===== src/rtl/pooling_stream_unit.sv =====
// Streaming KxK pooling unit (max or average, stride K) over a row-major
// pixel stream. One partial-result entry per output column is kept in a
// line buffer; a result is emitted one cycle after the last pixel of each
// window is accepted.
module pooling_stream_unit #(
   parameter int DATA_WIDTH = 8,
   parameter int POOL_K     = 2,
   parameter int MAX_WIDTH  = 64,
   parameter int DIM_BITS   = 7
) (
   input  logic                  clk,
   input  logic                  nrst,
   input  logic                  start,
   input  logic                  mode,
   input  logic [DIM_BITS-1:0]   cfg_width,
   input  logic [DIM_BITS-1:0]   cfg_height,
   input  logic                  in_valid,
   input  logic [DATA_WIDTH-1:0] in_data,
   output logic                  in_ready,
   output logic                  out_valid,
   output logic [DATA_WIDTH-1:0] out_data,
   input  logic                  out_ready,
   output logic                  busy,
   output logic                  pool_done
);

   localparam int LK   = (POOL_K == 4) ? 2 : 1;          // log2(POOL_K)
   localparam int EW   = DATA_WIDTH + 2 * LK;            // entry width, holds a full window sum
   localparam int NENT = MAX_WIDTH / POOL_K;
   localparam int IW   = (NENT > 1) ? $clog2(NENT) : 1;
   localparam logic [DIM_BITS-1:0] KDIM  = DIM_BITS'(POOL_K);
   localparam logic [DIM_BITS-1:0] KMASK = DIM_BITS'(POOL_K - 1);
   localparam logic [DIM_BITS-1:0] ONE   = DIM_BITS'(1);

   typedef enum logic [1:0] {IDLE, RUN, FLUSH} state_t;

   state_t                state_q, state_d;
   logic                  mode_q, mode_d;
   logic [DIM_BITS-1:0]   width_q, width_d, height_q, height_d;
   logic [DIM_BITS-1:0]   col_q, col_d, row_q, row_d;
   logic                  out_valid_q, out_valid_d;
   logic [DATA_WIDTH-1:0] out_data_q, out_data_d;
   logic                  done_q, done_d;
   logic [EW-1:0]         lbuf_q [NENT];

   logic                  accept, in_win, first_px, last_px, row_end, frame_end;
   logic [DIM_BITS-1:0]   wlim, hlim;
   logic [IW-1:0]         idx;
   logic [EW-1:0]         entry, pix_ext, comb_val;
   logic [DATA_WIDTH-1:0] result;

   assign in_ready  = (state_q == RUN) && (!out_valid_q || out_ready);
   assign accept    = in_valid && in_ready;
   // Only whole windows count; trailing columns/rows are swallowed.
   assign wlim      = width_q & ~KMASK;
   assign hlim      = height_q & ~KMASK;
   assign in_win    = (col_q < wlim) && (row_q < hlim);
   assign first_px  = ((col_q & KMASK) == '0) && ((row_q & KMASK) == '0);
   assign last_px   = ((col_q & KMASK) == KMASK) && ((row_q & KMASK) == KMASK);
   assign row_end   = (col_q == width_q - ONE);
   assign frame_end = row_end && (row_q == height_q - ONE);
   assign idx       = IW'(col_q >> LK);
   assign entry     = lbuf_q[idx];
   assign pix_ext   = EW'(in_data);

   // Merge the incoming pixel with its column entry; the first pixel of a window restarts it.
   always_comb begin
      comb_val = pix_ext;
      if (!first_px) begin
         if (mode_q) comb_val = entry + pix_ext;
         else        comb_val = (pix_ext > entry) ? pix_ext : entry;
      end
      result = mode_q ? comb_val[EW-1:2*LK] : comb_val[DATA_WIDTH-1:0];
   end

   // Line buffer of per-column partial results.
   always_ff @(posedge clk or negedge nrst) begin
      if (!nrst) begin
         for (int i = 0; i < NENT; i++) lbuf_q[i] <= '0;
      end else if (accept && in_win) begin
         lbuf_q[idx] <= comb_val;
      end
   end

   // State, config, counters and output registers.
   always_ff @(posedge clk or negedge nrst) begin
      if (!nrst) begin
         state_q     <= IDLE;
         mode_q      <= 1'b0;
         width_q     <= '0;
         height_q    <= '0;
         col_q       <= '0;
         row_q       <= '0;
         out_valid_q <= 1'b0;
         out_data_q  <= '0;
         done_q      <= 1'b0;
      end else begin
         state_q     <= state_d;
         mode_q      <= mode_d;
         width_q     <= width_d;
         height_q    <= height_d;
         col_q       <= col_d;
         row_q       <= row_d;
         out_valid_q <= out_valid_d;
         out_data_q  <= out_data_d;
         done_q      <= done_d;
      end
   end

   // Next-state: frame sequencing, pixel counting and result hand-off.
   always_comb begin
      state_d     = state_q;
      mode_d      = mode_q;
      width_d     = width_q;
      height_d    = height_q;
      col_d       = col_q;
      row_d       = row_q;
      out_valid_d = out_valid_q;
      out_data_d  = out_data_q;
      done_d      = 1'b0;
      if (out_valid_q && out_ready) out_valid_d = 1'b0;
      case (state_q)
         IDLE: begin
            if (start) begin
               mode_d   = mode;
               width_d  = cfg_width;
               height_d = cfg_height;
               col_d    = '0;
               row_d    = '0;
               // A frame smaller than one window finishes immediately.
               if (cfg_width >= KDIM && cfg_height >= KDIM) state_d = RUN;
               else                                         done_d  = 1'b1;
            end
         end
         RUN: begin
            if (accept) begin
               if (row_end) begin
                  col_d = '0;
                  row_d = row_q + ONE;
               end else begin
                  col_d = col_q + ONE;
               end
               if (in_win && last_px) begin
                  out_valid_d = 1'b1;
                  out_data_d  = result;
               end
               if (frame_end) state_d = FLUSH;
            end
         end
         FLUSH: begin
            if (!out_valid_q || out_ready) begin
               state_d = IDLE;
               done_d  = 1'b1;
            end
         end
         default: state_d = IDLE;
      endcase
   end

   assign out_valid = out_valid_q;
   assign out_data  = out_data_q;
   assign busy      = (state_q != IDLE);
   assign pool_done = done_q;

endmodule


===== config.mk =====
export PLATFORM = ihp-sg13g2
export DESIGN_NAME = pooling_stream_unit
export DESIGN_NICKNAME = d
export VERILOG_FILES = /design/src/rtl/pooling_stream_unit.sv
export SDC_FILE = /design/constraint.sdc
export NUM_CORES = 1
export LEC_CHECK = 0
export BUFFER_PORTS_ARGS = -buffer_cell sg13g2_buf_4
export CAP_MARGIN = 20
export CORE_MARGIN = 25
export CORE_UTILIZATION = 55
export DETAILED_ROUTE_END_ITERATION = 10
export PLACE_DENSITY = 0.74
export RECOVER_POWER = 100
export SLEW_MARGIN = 15
export SYNTH_ARGS = -nofsm -noshare
export SYNTH_HDL_FRONTEND = slang
export SYNTH_SLANG_ARGS = --single-unit

===== constraint.sdc =====
create_clock -name clk -period 3.9 [get_ports clk]
set_clock_uncertainty 0.1 [all_clocks]
set_input_delay 0.39 -clock clk [delete_from_list [all_inputs] [get_ports clk]]
set_output_delay 0.39 -clock clk [all_outputs]
set_load 0.01 [all_outputs]

==> results of run 1 <==
[cells in the mapped netlist (all sizes together) (9+ instances only)]
cell type	number
a21o	9
a21oi	79
a221oi	17
a22oi	25
and2	29
buf	210
dfrbpq	361
inv	29
mux2	295
mux4	32
nand2	238
nand2b	15
nand3	119
nand4	32
nor2	120
nor2b	20
nor3	17
nor4	11
o21ai	162
or2	10
or4	9
xnor2	22
[final timing paths]
kind,start,to,slack [ns],depth (start not counted)
max,col_q[1],lbuf_q[105],0.17,19
min,cfg_width[0],width_q[0],0.15,2
max reg2reg,col_q[1],lbuf_q[105],0.17,19
min reg2reg,out_data[3],out_data[3],0.18,2
max in group asynchronous,nrst,lbuf_q[92],2.14,5
min in group asynchronous,nrst,lbuf_q[296],0.64,2
[final cells by class]
class | instances | share of cell area
antenna | 1 | 0.0001428
clock buffer | 58 | 0.06388
clock inverter | 1 | 0.0001428
inverter | 29 | 0.004141
multi-input combinational | 1280 | 0.3972
sequential | 361 | 0.4639
timing repair buffer | 312 | 0.07054
[logic make-up (layout without fill, tap and decap cells)]
logic type	count (synthesis)	count (layout)	synth area share
xor+xnor	28	28	0.01142
other cells	0	1	0
buf+inv	239	400	0.07854
flops	361	361	0.4968
mux	327	327	0.1846
compound gates	292	292	0.07948
simple gates	633	633	0.1492
[routing by layer]
layer	GRT usage	part of all wire	up-vias
Metal1	-	-	7187
Metal2	0.2443	0.49	7167
Metal3	0.1659	0.46	575
Metal4	0.008373	0.058	12
Metal5	0	0.00061	-
[state kept, by name, indices dropped and copies added, names as in the netlist]
signal,cells
out_data,8
lbuf_q,320
row_q,7
col_q,7
state_q,2
out_valid,1
height_q,7
width_q,7
pool_done,1
mode_q,1
[power breakdown]
part | total, mW | switching (mW) | internal [mW]
logic | 2.24 | 1.28 | 0.963
registers | 5.08 | 0.0330 | 5.05
clock network | 3.06 | 1.07 | 1.99
total | 10.4 | 2.39 | 8.00
[repair_timing]
item / CTS / global route
setup endpoints to repair: 0 / 128
hold endpoints to repair: 0 / 0
resized for setup: 0 / 6
hold buffers: 0 / 0
setup buffers: 0 / 0
[critical path, cell delays in order, from the launching register on]
cell and delay (ns):
dfrbpq_1 0.27, buf_8 0.15, buf_2 0.18, buf_2 0.19, mux2_1 0.22, nand3_1 0.06, nand4_1 0.21, nor4_1 0.18
buf_1 0.25, nor2_1 0.12, or4_1 0.22, nor3_1 0.16, a21oi_2 0.14, and2_1 0.15, buf_1 0.13, a21o_1 0.14
a221oi_1 0.15, buf_2 0.21, buf_1 0.23, mux2_1 0.14
==> flow_metrics.env, run 1 <==
export IMPL_final_nets=2067
export IMPL_initial_utilization=0.5620
export IMPL_p_leak_nw=1840
export IMPL_viasPerCell=7.317
export IMPL_root_buffer="buf_8"
export IMPL_core_area_mm2=0.06335
export IMPL_wirelength_mm=73.81
export IMPL_design_area_mm2=0.03812
export IMPL_vias=14940
export IMPL_syn_area_per_cell_um2=18.94
export IMPL_worstHoldPathType="in -> reg"
export IMPL_first_iter_violations=1065
export IMPL_clk_latency_ns=0.33
export IMPL_layout_commonest_cell="dfrbpq_1"
export IMPL_synthesis_area_mm2=0.03560
export IMPL_whs_ns=0.1508
export IMPL_ys_seq_area_frac=0.4968
export IMPL_gr_total_overflow=0
export IMPL_syn_to_final_growth_pct=7.069
export IMPL_cp_end_kind="register"
export IMPL_yosysUniqueCellTypes=33
export IMPL_critical_path_required_ns=4.00
export IMPL_wl_metal2_mm=35.88
export IMPL_ir_worst_vdd_v=0.009929
export IMPL_wire_per_inst_um=36.14
export IMPL_maxCapViolCount=0
export IMPL_power_mw=10.39
export IMPL_wl_metal3_mm=33.60
export IMPL_ant_nets=0
export IMPL_finalMaxSlewViolations=0
export IMPL_synthCells=1880
export IMPL_rsz0062_at_grt="false"
export IMPL_cts_buffers=55
export IMPL_fp_dieH_um=304.4
export IMPL_setup_viol=0
export IMPL_placed_area_mm2=0.03571
export IMPL_mostFrequentLayoutCells="dfrbpq_1 (361), mux2_1 (295), buf_1 (244)"
export IMPL_crit_arrival_ns=3.83
export IMPL_globalplace_congestion=0.5703
export IMPL_yosysWarnings=1
export IMPL_num_rows=66
export IMPL_first_global_vias=15130
export IMPL_start_kind="register"
export IMPL_fin_ws_ns=0.1680
export IMPL_cellPowerDensity_mw_per_mm2=272.4
export IMPL_dp_hpwl_mm=57.26
export IMPL_cts_path_max_buffers=3
export IMPL_place_ws_ns=0.1851
export IMPL_grtUsageTotal=0.1025
export IMPL_finalCriticalPeriod_ns=3.732
export IMPL_fanout_violations=0
export IMPL_cp_max_fo=8
export IMPL_drt_drc_violations_left=0
export IMPL_h_tree_depth=3
export IMPL_grt_pass1_wl_mm=111.7
export IMPL_synth_top_area_frac=0.4968
export IMPL_finalNonFillerCells=2042
export IMPL_status="completed"
export IMPL_nFillCells=3045
export IMPL_tightestPinTransition_ns=0.6785
export IMPL_slew_headroom=0.7294
export IMPL_clk_pin_slew_ns=0.03
export IMPL_cts_tree="built"
export IMPL_yosysTopAreaCell="dfrbpq_1"
export IMPL_worstSetupPathType="reg -> reg"
export IMPL_syn_num_nets=1908
export IMPL_fin_crit_sh=0.9569
export IMPL_antenna_found_initial=1
export IMPL_final_util=0.6017
export IMPL_taps=0
export IMPL_grt_max_degree=9
export IMPL_wl_metal4_mm=4.286
export IMPL_cts_num_sinks=361
export IMPL_die_x_um=304.4
export IMPL_hold_viol_final=0
export IMPL_drive_above_1_share=0.06369
export IMPL_die_area_mm2=0.09267
export IMPL_ioPinCount=40
export IMPL_synth_area_leaders="dfrbpq_1 (50%), mux2_1 (15%), nand2_1 (4.8%)"
export IMPL_setup_tns_ns=0
export IMPL_regArea_mm2=0.01769
export IMPL_portBuffers=39
export IMPL_synth_seq_cells=361
export IMPL_first_pass_iters=5
export IMPL_place_inst=1982
export IMPL_maxClockFrequency_mhz=268.0
export IMPL_ys_flop_type="dfrbpq_1"
export IMPL_multiInputGateArea_mm2=0.01514
No activity file was read; power rests on OpenSTA's default activity.
==> run 2: changes to the inputs <==
--- a/config.mk
+++ b/config.mk
@@ -9,6 +9,7 @@
 export CAP_MARGIN = 20
 export CORE_MARGIN = 25
 export CORE_UTILIZATION = 55
+export CTS_BUF_LIST = sg13g2_buf_16
 export DETAILED_ROUTE_END_ITERATION = 10
 export PLACE_DENSITY = 0.74
 export RECOVER_POWER = 100
==> run 2 against run 1 <==
Net effect: highest routed layer unchanged; combinational power is essentially flat; fmax up 0.16%; clock power grew 6.5%; sequential share of layout area shrank 0.24 points; worst hold slack gained 0.028 ns; via count up 0.68%; sequential power about the same; register-to-register slack barely moved; largest power group unchanged; critical path type unchanged; cell area increased by 0.51%.
==> flow_metrics.env, run 2 (synthesized netlist as in run 1, its figures left out) <==
export IMPL_place_inst=1982
export IMPL_tightestPinTransition_ns=0.6453
export IMPL_root_buffer="buf_16"
export IMPL_viasPerCell=7.366
export IMPL_critical_path_required_ns=3.95
export IMPL_largest_register_ff_count=320
export IMPL_start_kind="register"
export IMPL_cellPowerDensity_mw_per_mm2=276.2
export IMPL_taps=0
export IMPL_drive_above_1_share=0.06369
export IMPL_grt_max_degree=9
export IMPL_first_pass_iters=5
export IMPL_gr_total_overflow=0
export IMPL_maxClockFrequency_mhz=268.4
export IMPL_power_mw=10.58
export IMPL_core_area_mm2=0.06335
export IMPL_globalplace_congestion=0.5703
export IMPL_fin_ws_ns=0.1741
export IMPL_ant_nets=0
export IMPL_finalNonFillerCells=2042
export IMPL_dp_hpwl_mm=57.26
export IMPL_min_to="out_data[3]"
export IMPL_grt_pass1_wl_mm=112.2
export IMPL_first_global_vias=15150
export IMPL_maxCapViolCount=0
export IMPL_critPathBufInv=7
export IMPL_cts_num_sinks=361
export IMPL_rsz0062_at_grt="false"
export IMPL_setup_viol=0
export IMPL_status="completed"
export IMPL_h_tree_depth=3
export IMPL_finalMaxSlewViolations=0
export IMPL_initial_utilization=0.5620
export IMPL_critical_path_max_stage_delay_ns=0.27
export IMPL_fanout_violations=0
export IMPL_worstSetupPathType="reg -> reg"
export IMPL_vias=15040
export IMPL_slew_headroom=0.7427
export IMPL_antenna_found_initial=1
export IMPL_num_rows=66
export IMPL_cts_tree="built"
export IMPL_p_leak_nw=1834
export IMPL_worstHoldPathType="reg -> reg"
export IMPL_ioPinCount=40
export IMPL_final_nets=2067
export IMPL_syn_to_final_growth_pct=7.619
export IMPL_wire_per_inst_um=36.30
export IMPL_hold_path_cell_count=2
export IMPL_wirelength_mm=74.12
export IMPL_cp_end_kind="register"
export IMPL_cts_path_max_buffers=3
export IMPL_portBuffers=39
export IMPL_crit_chain="buf_8 -> buf_2 -> buf_2 -> mux2_1 -> nand3_1 -> nand4_1 -> nor4_1 -> buf_1 -> nor2_1 -> or4_1 -> nor3_1 -> a21oi_2 -> and2_1 -> buf_1 -> a21o_1 -> a221oi_1 -> buf_2 -> buf_1 -> mux2_1"
export IMPL_die_x_um=304.4
export IMPL_r2r_setup_slack_ns=0.17
export IMPL_first_iter_violations=1040
export IMPL_fp_dieH_um=304.4
export IMPL_largest_register="lbuf_q"
export IMPL_die_area_mm2=0.09267
export IMPL_ff2ff_path_depth=19
export IMPL_hold_start="out_data[3]"
export IMPL_place_ws_ns=0.1851
export IMPL_fin_crit_sh=0.9554
export IMPL_cp_top_family="buffers and inverters"
export IMPL_clk_pin_slew_ns=0.03
export IMPL_critPathSlowestCell="dfrbpq_1"
export IMPL_finalCriticalPeriod_ns=3.726
export IMPL_mostFrequentLayoutCells="dfrbpq_1 (361), mux2_1 (295), buf_1 (244)"
export IMPL_cts_buffers=55
export IMPL_nFillCells=3032
export IMPL_r2r_end="lbuf_q[105]"
export IMPL_grtUsageTotal=0.1031
export IMPL_crit_arrival_ns=3.77
export IMPL_drt_drc_violations_left=0
export IMPL_hold_viol_final=0
export IMPL_ir_worst_vdd_v=0.009871
export IMPL_clk_latency_ns=0.28
export IMPL_r2r_start="col_q[1]"
export IMPL_whs_ns=0.1790
export IMPL_cts_setup_buffers=0
export IMPL_layout_commonest_cell="dfrbpq_1"
export IMPL_cp_max_fo=8
export IMPL_setup_tns_ns=0
==> run 2: cell count changes in the layout (fill, tap and decap cells not counted) <==
cell	previous run	this run
buf_8	17	8
buf_16	49	58
==> run 2: final cells by class <==
cell class	count	area, µm²	share of cell area
clock buffer	58	2631	0.06867
clock inverter	1	5.443	0.0001421
multi-input combinational	1280	15140	0.3952
inverter	29	157.9	0.004120
antenna	1	5.443	0.0001421
sequential	361	17690	0.4616
timing repair buffer	312	2689	0.07018
==> run 2: routing by layer <==
layer	GRT usage	up-vias	wire length, µm
Metal3	0.1657	621	33620
Metal1	-	7190	-
Metal5	0	-	90
Metal4	0.008784	10	4656
Metal2	0.2466	7221	35750
==> run 2: how the worst max path moves through the flow <==
stage | cells past startpoint | end | start | slack (ns)
floorplan | 20 | lbuf_q[184] | col_q[1] | 1.30
global placement | 17 | lbuf_q[117] | col_q[1] | 0.26
detailed placement | 17 | lbuf_q[207] | col_q[1] | 0.19
CTS | 17 | lbuf_q[307] | col_q[1] | 0.17
global route | 16 | lbuf_q[105] | col_q[1] | 0.01
finish | 19 | lbuf_q[105] | col_q[1] | 0.17
==> run 2: through the flow <==
step | cell area (µm²) | util
final | 38310 | 0.6048
after global routing | 38310 | 0.6048
after CTS | 38350 | 0.6053
after detailed placement | 35710 | 0.5637
after global placement | 35710 | 0.5637
after floorplan | 35600 | -
==> run 2: repair_timing <==
action	CTS	global route
setup endpoints to repair	0	126
hold buffers	0	0
resized for setup	0	6
==> run 2: tightest hold or removal path, stage by stage, from the launching register on <==
cell and delay, ns:
dfrbpq_1 0.17, nand2_1 0.04, o21ai_1 0.04
==> run 2: power by group <==
group	internal [mW]	switching [mW]
combinational	0.963	1.28
sequential	5.05	0.0336
clock	2.16	1.10
total	8.17	2.41
